==> src/rtl/inst_seq_pkg.sv <==
// inst_seq_pkg: opcode, field and state definitions shared by the instruction sequencer.
package inst_seq_pkg;
  localparam int OP_LSB = 4;
  localparam int OP_MSB = 6;
  localparam logic [2:0] OP_READ  = 3'b000;
  localparam logic [2:0] OP_SHIFT = 3'b101;
  localparam logic [2:0] OP_WFI   = 3'b110;
  localparam logic [2:0] OP_LOOP  = 3'b111;
  typedef enum logic [2:0] {ST_IDLE, ST_READ, ST_DECODE, ST_HOLD, ST_WFI, ST_DONE} state_t;
endpackage

==> src/rtl/inst_seq_mem_if.sv <==
// inst_seq_mem_if: valid/ready instruction issue channel to the read controller.
interface inst_seq_mem_if #(parameter int INST_WIDTH = 56);
  logic [INST_WIDTH-1:0] INST_DATA;
  logic INST_VALID;
  logic INST_READY;
  modport master (output INST_DATA, INST_VALID, input INST_READY);
  modport slave (input INST_DATA, INST_VALID, output INST_READY);
endinterface

==> src/rtl/inst_ram.sv <==
// inst_ram: simple dual-port program store, synchronous write and registered read, no reset.
module inst_ram #(
  parameter int WIDTH = 56,
  parameter int ADDR_WIDTH = 6
) (
  input  logic                  clk,
  input  logic                  we,
  input  logic [ADDR_WIDTH-1:0] waddr,
  input  logic [WIDTH-1:0]      wdata,
  input  logic [ADDR_WIDTH-1:0] raddr,
  output logic [WIDTH-1:0]      rdata
);
  logic [WIDTH-1:0] mem [1 << ADDR_WIDTH];
  always_ff @(posedge clk) begin
    if (we) mem[waddr] <= wdata;
    rdata <= mem[raddr];
  end
endmodule

==> src/rtl/inst_seq_mem.sv <==
// inst_seq_mem: programmable instruction store that fetches, decodes and issues read/shift words,
// absorbing wfi and loop words and repeating the program LOOP_COUNT extra times.
module inst_seq_mem import inst_seq_pkg::*; #(
  parameter int INST_WIDTH = 56,
  parameter int ADDR_WIDTH = 6,
  parameter int LOOP_WIDTH = 8
) (
  input  logic                  CLK,
  input  logic                  RESET,
  input  logic                  PROG_WE,
  input  logic [ADDR_WIDTH-1:0] PROG_ADDR,
  input  logic [INST_WIDTH-1:0] PROG_DATA,
  input  logic                  START,
  input  logic [LOOP_WIDTH-1:0] LOOP_COUNT,
  input  logic                  WAKE,
  inst_seq_mem_if.master        bus,
  output logic                  BUSY,
  output logic                  DONE,
  output logic                  WFI_ACTIVE,
  output logic [ADDR_WIDTH-1:0] PC,
  output logic [LOOP_WIDTH-1:0] ITER
);
  state_t state, state_n;
  logic [ADDR_WIDTH-1:0] pc, pc_n;
  logic [LOOP_WIDTH-1:0] iter, iter_n, loop_left, left_n;
  logic [INST_WIDTH-1:0] rdata, data, data_n;
  logic wake_pending, wake_n, idle, advance, do_loop;
  logic [2:0] op;
  assign idle = state == ST_IDLE || state == ST_DONE;
  assign op = rdata[OP_MSB:OP_LSB];
  inst_ram #(.WIDTH(INST_WIDTH), .ADDR_WIDTH(ADDR_WIDTH)) u_ram (
    .clk(CLK), .we(PROG_WE & idle), .waddr(PROG_ADDR), .wdata(PROG_DATA),
    .raddr(pc), .rdata(rdata)
  );
  assign BUSY = !idle;
  assign DONE = state == ST_DONE;
  assign WFI_ACTIVE = state == ST_WFI;
  assign PC = pc;
  assign ITER = iter;
  assign bus.INST_DATA = data;
  assign bus.INST_VALID = state == ST_HOLD;
  always_ff @(posedge CLK) begin
    if (RESET) begin
      state <= ST_IDLE;
      pc <= '0;
      iter <= '0;
      loop_left <= '0;
      wake_pending <= 1'b0;
      data <= '0;
    end else begin
      state <= state_n;
      pc <= pc_n;
      iter <= iter_n;
      loop_left <= left_n;
      wake_pending <= wake_n;
      data <= data_n;
    end
  end
  always_comb begin
    state_n = state;
    pc_n = pc;
    iter_n = iter;
    left_n = loop_left;
    data_n = data;
    wake_n = wake_pending | (WAKE & !idle & state != ST_WFI);
    advance = 1'b0;
    do_loop = 1'b0;
    case (state)
      ST_IDLE, ST_DONE: if (START) begin
        state_n = ST_READ;
        pc_n = '0;
        iter_n = '0;
        left_n = LOOP_COUNT;
        wake_n = 1'b0;
      end
      ST_READ: state_n = ST_DECODE;
      ST_DECODE: begin
        do_loop = op == OP_LOOP;
        state_n = op == OP_WFI ? ST_WFI : ST_HOLD;
        data_n = op == OP_WFI || op == OP_LOOP ? data : rdata;
      end
      ST_HOLD: advance = bus.INST_READY;
      ST_WFI: if (WAKE || wake_pending) begin
        advance = 1'b1;
        wake_n = 1'b0;
      end
      default: ;
    endcase
    // the last address behaves as an implicit LOOP word
    if (advance) begin
      do_loop = &pc;
      pc_n = pc + 1'b1;
      state_n = ST_READ;
    end
    if (do_loop) begin
      iter_n = iter + 1'b1;
      left_n = loop_left != 0 ? loop_left - 1'b1 : loop_left;
      pc_n = loop_left != 0 ? '0 : pc;
      state_n = loop_left != 0 ? ST_READ : ST_DONE;
    end
  end
endmodule

==> src/flat_wrapper.sv <==
// flat-port wrapper written by rule: the top's interface ports become plain ports
module inst_seq_mem_flat import inst_seq_pkg::*;
#(
  parameter int INST_WIDTH = 56,
  parameter int ADDR_WIDTH = 6,
  parameter int LOOP_WIDTH = 8
)
  (CLK, RESET, PROG_WE, PROG_ADDR, PROG_DATA, START, LOOP_COUNT, WAKE, BUSY, DONE, WFI_ACTIVE, PC, ITER, bus_INST_DATA, bus_INST_VALID, bus_INST_READY);
  inst_seq_mem_if #(.INST_WIDTH(INST_WIDTH)) bus_i ();
  input  logic CLK;
  input  logic RESET;
  input  logic PROG_WE;
  input  logic [ADDR_WIDTH-1:0] PROG_ADDR;
  input  logic [INST_WIDTH-1:0] PROG_DATA;
  input  logic START;
  input  logic [LOOP_WIDTH-1:0] LOOP_COUNT;
  input  logic WAKE;
  output logic BUSY;
  output logic DONE;
  output logic WFI_ACTIVE;
  output logic [ADDR_WIDTH-1:0] PC;
  output logic [LOOP_WIDTH-1:0] ITER;
  output wire logic [$bits(bus_i.INST_DATA)-1:0] bus_INST_DATA;
  output wire logic [$bits(bus_i.INST_VALID)-1:0] bus_INST_VALID;
  input wire logic [$bits(bus_i.INST_READY)-1:0] bus_INST_READY;
  assign bus_INST_DATA = bus_i.INST_DATA;
  assign bus_INST_VALID = bus_i.INST_VALID;
  assign bus_i.INST_READY = bus_INST_READY;
  inst_seq_mem #(.INST_WIDTH(INST_WIDTH), .ADDR_WIDTH(ADDR_WIDTH), .LOOP_WIDTH(LOOP_WIDTH)) u_core (.CLK(CLK), .RESET(RESET), .PROG_WE(PROG_WE), .PROG_ADDR(PROG_ADDR), .PROG_DATA(PROG_DATA), .START(START), .LOOP_COUNT(LOOP_COUNT), .WAKE(WAKE), .bus(bus_i), .BUSY(BUSY), .DONE(DONE), .WFI_ACTIVE(WFI_ACTIVE), .PC(PC), .ITER(ITER));
endmodule
==> config.mk <==
export PLATFORM = ihp-sg13g2
export DESIGN_NAME = inst_seq_mem_flat
export DESIGN_NICKNAME = d
export VERILOG_FILES = /design/src/rtl/inst_seq_pkg.sv /design/src/rtl/inst_seq_mem_if.sv /design/src/rtl/inst_ram.sv /design/src/rtl/inst_seq_mem.sv /design/src/flat_wrapper.sv
export SDC_FILE = /design/constraint.sdc
export NUM_CORES = 2
export LEC_CHECK = 0
export ABC_CLOCK_PERIOD_IN_PS = 1900
export BUFFER_PORTS_ARGS = -buffer_cell sg13g2_buf_2
export CORE_ASPECT_RATIO = 0.9
export CORE_UTILIZATION = 40
export DETAILED_ROUTE_END_ITERATION = 16
export MAX_ROUTING_LAYER = Metal4
export PLACE_DENSITY = 0.62
export SYNTH_ARGS = -nofsm -noshare
export SYNTH_HDL_FRONTEND = slang
export SYNTH_SLANG_ARGS = --single-unit
export TNS_END_PERCENT = 10
==> constraint.sdc <==
create_clock -name CLK -period 1.9 [get_ports CLK]
set_clock_uncertainty 0.05 [all_clocks]
set_input_delay 0.57 -clock CLK [delete_from_list [all_inputs] [get_ports CLK]]
set_output_delay 0.57 -clock CLK [all_outputs]
set_load 0.02 [all_outputs]
==> key figures <==
Place
  – Port buffer count: 149
  – Dpl cells: 16400
  – Place WS: -0.952 ns
  – HPWL Detailed: 603000 um
  – GPL Wtd Cong: 0.584
  – DP Area: 364000 sq um

Route
  – Via density: 6.12
  – Wirelength per Cell: 45.6 um
  – Detail Route Antenna Nets: 0
  – Routed wl Metal4: 17500 um
  – Routed wl Metal3: 394000 um
  – Final Routed Wirelength: 793000 um
  – DR DRC count: 0
  – DRT Metal2 WL: 382000 um
  – Vias post-DR: 106000
  – Highest Signal Layer: Metal4
  – 1st-iter DRT viols: 5449
  – Pre-Repair DR Iteration Count: 5

Timing
  – Fmax: 458 MHz
  – Final setup fails: 3553
  – Max-fanout violation count: 4
  – RSZ-0062 raised after global routing: true
  – Final worst-path cycle share: 115%
  – Worst Tran Pin Value: 0.653 ns
  – Min cycle time layout: 2.18 ns
  – Fin. max-slew vios: 0
  – Min setup slack post-route: -0.285 ns
  – Fin. Hold Viols: 0
  – Relative slew slack: 73.9%

CTS
  – H-tree levels: 7
  – CTS tree: built
  – Number of CTS-inserted buffers: 663
  – Root buffer cell: buf_16
  – Clock Latency Late Sink: 0.57 ns
  – CTS Buffer Depth: 5
  – Sink Count: 3722
  – Reg clk slew, reported paths: 0.03 ns

Power
  – Switching part of the total: 16.5%
  – Reg power frac: 56.4%
  – Internal power: 186000 uW
  – PwrDens: 551 nW/um^2
  – Logic pwr share: 7.5%
  – Clock share of power: 36.1%
  – Net Switching: 36900 uW
  – Worst vdd ir: 24.7 mV
  – Leak: 27.7 uW

Cells and area
  – Most common cell after layout, fill and taps aside: mux2_1
  – # fillers: 40300
  – Post-route design area: 405000 sq um
  – Share of post-route cells with drive strength above 1: 15.0%
  – Register area: 182000 sq um
  – Fin nets: 17400
  – Fin cells: 17400
  – Area grow syn2layout: 27.7%
  – Multi-input gate area: 116000 sq um
  – Most frequent cells in the layout: 3842 x mux2_1, 3722 x tiehi, 3716 x dfrbpq_1

Floorplanning
  – Core area: 791000 sq um
  – Ports: 150
  – Cell row count: 223
  – Starting density of the core: 40.1%
  – Chip Width: 974 um
  – Die footprint: 857000 sq um
  – Die height: 880 um
  – Tap cells: 0

Hold path
  – Hold WC Path Type: input port to flop
  – Hold depth: 2

GRT
  – Grt total ovfl: 0
  – Total global-route track usage: 15.9%
  – Vias in the first global route: 115000
  – Initial antenna violation count: 18
  – Largest net degree at the start of global routing: 17
  – First-pass GRT wire length: 1080000 um

Synth
  – Simple-gate share of the synthesized area: 2.05%
  – Synthesized area: 317000 sq um
  – Top_reg_cell synth: dfrbpq_1
  – YS warnings: 1
  – Netlist cell types: 39
  – XOR/XNOR Fraction of Synth Area: 0.00914%
  – Main combinational cell family by area after synthesis: multiplexers
  – Flops & latches, synth: 3722
  – Mux cell area share after synthesis: 31.8%
  – Compound-Gate Fraction of Synth Area: 2.61%
  – Cells after Synth: 11300
  – Sequential share of the synthesized area: 57.4%
  – Synth Area per Inst: 28.1 sq um

Setup path
  – CP endpoint kind: flop
  – Worst reg-to-reg path cell count: 11
  – Setup crit start kind: flop
  – CP arrival: 2.58 ns
  – Reg-to-reg setup timing slack: -0.28 ns
  – CP required: 2.29 ns
  – CP max FO: 8
  – Crit Path Category: flop to flop

Run status
  – Status: finished, violations left
  – Failing checks: max-fanout violations, negative setup slack

Flow run
  – Max Cap Violations: 0
==> path summary, 6_finish.rpt <==
kind / from / endpoint
min: PROG_DATA[9] / u_core.u_ram.mem[57][9]$_DFFE_PP_
max: u_core.state[0]$_SDFFE_PP0P_ / u_core.u_ram.mem[15][17]$_DFFE_PP_
min reg2reg: u_core.u_ram.rdata[36]$_DFF_P_ / u_core.bus.INST_DATA[36]$_SDFFE_PP0P_
max reg2reg: u_core.state[0]$_SDFFE_PP0P_ / u_core.u_ram.mem[15][17]$_DFFE_PP_
==> sequential cells by signal, summed over array words and instances (netlist names) <==
name	flops
u_core.u_ram.mem	3584
u_core.bus.INST_DATA	56
u_core.u_ram.rdata	56
u_core.ITER	8
u_core.loop_left	8
u_core.PC	6
u_core.state	3
u_core.wake_pending	1
==> cells in the mapped netlist (10+ instances only) <==
cell type	instances	area (sq um)
nand2b_1	74	671
nor2_1	188	1360
nor2_2	33	359
buf_8	305	7190
buf_2	166	1510
dfrbpq_1	3722	182000
inv_1	24	131
nand2_1	255	1850
and2_1	100	907
nand3_1	34	308
buf_4	244	3540
a21oi_1	332	3010
mux4_1	818	31200
a22oi_1	197	2140
buf_16	73	3310
buf_1	508	3690
nor3_1	25	227
nand2_2	22	240
mux2_1	3844	69700
a221oi_1	82	1190
o21ai_1	203	1840
or2_1	10	90.7
==> per-stage QoR <==
step | TNS, ns | util, % | hold slack, ns | total power (uW)
after floorplan | 0 | - | 0.213 | 137000
after detailed placement | -1822.67 | 46.1 | 0.221 | 143000
after CTS | -556.40 | 50.9 | 0.00307 | 223000
after global placement | -1969.80 | 46.1 | 0.221 | 143000
after global routing | -854.22 | 51.3 | 0.0174 | 228000
final | -408.66 | 51.3 | 0.210 | 223000
==> worst max-delay path: stages (launching register included) <==
cell,delay [ns]
dfrbpq_2,0.19
xor2_1,0.13
nor3_2,0.42
buf_8,0.19
and2_2,0.15
nand2_1,0.08
buf_4,0.12
nor2_2,0.16
buf_16,0.14
buf_2,0.11
buf_8,0.13
mux2_1,0.18
==> power by group through the flow <==
stage	sequential (uW)	combinational, uW	clock (uW)
final	126000	16700	80700
after global routing	127000	18000	83600
after CTS	126000	16500	80600
after detailed placement	127000	16100	0
after global placement	127000	16000	0
after floorplan	125000	12200	0
==> metal layers <==
metal   vias to the layer above  global-route usage (%)
Metal1                    53700                       -
Metal2                    50900                    25.1
Metal3                     1674                    21.1
Metal4                        0                   0.305
Metal5                        -                       -
==> layout make-up <==
| class | instances | share of cell area, % |
|---|---|---|
| Antenna cell | 6 | 0.00805 |
| Clock buffer | 710 | 7.94 |
| Clock inverter | 2 | 0.00313 |
| Inverter | 26 | 0.0376 |
| Multi-Input combinational cell | 6267 | 28.6 |
| Sequential cell | 3722 | 45.0 |
| Tie cell | 3722 | 6.66 |
| Timing Repair Buffer | 2923 | 11.8 |
==> kinds of logic (layout without fill, tap and decap cells) <==
| family | after synthesis | count (layout) |
|---|---|---|
| and+or+nand+nor | 781 | 781 |
| xor gates and xnor gates | 2 | 2 |
| AOI/OAI and AO/OA | 822 | 822 |
| DFF | 3722 | 3722 |
| other | 1 | 3728 |
| muxes | 4662 | 4662 |
| buffers and inverters | 1322 | 3661 |
==> what timing repair did <==
action | 4_1_cts | 5_1_grt
setup endpoints to repair | 3635 | 3669
gates cloned | 0 | 0
resized for setup | 394 | 173
pin swaps | 42 | 21
setup buffers | 118 | 125
endpoints found under the hold margin | 46 | 0
hold buffers | 22 | 0
Note: power is estimated with default switching activity, not from simulation.
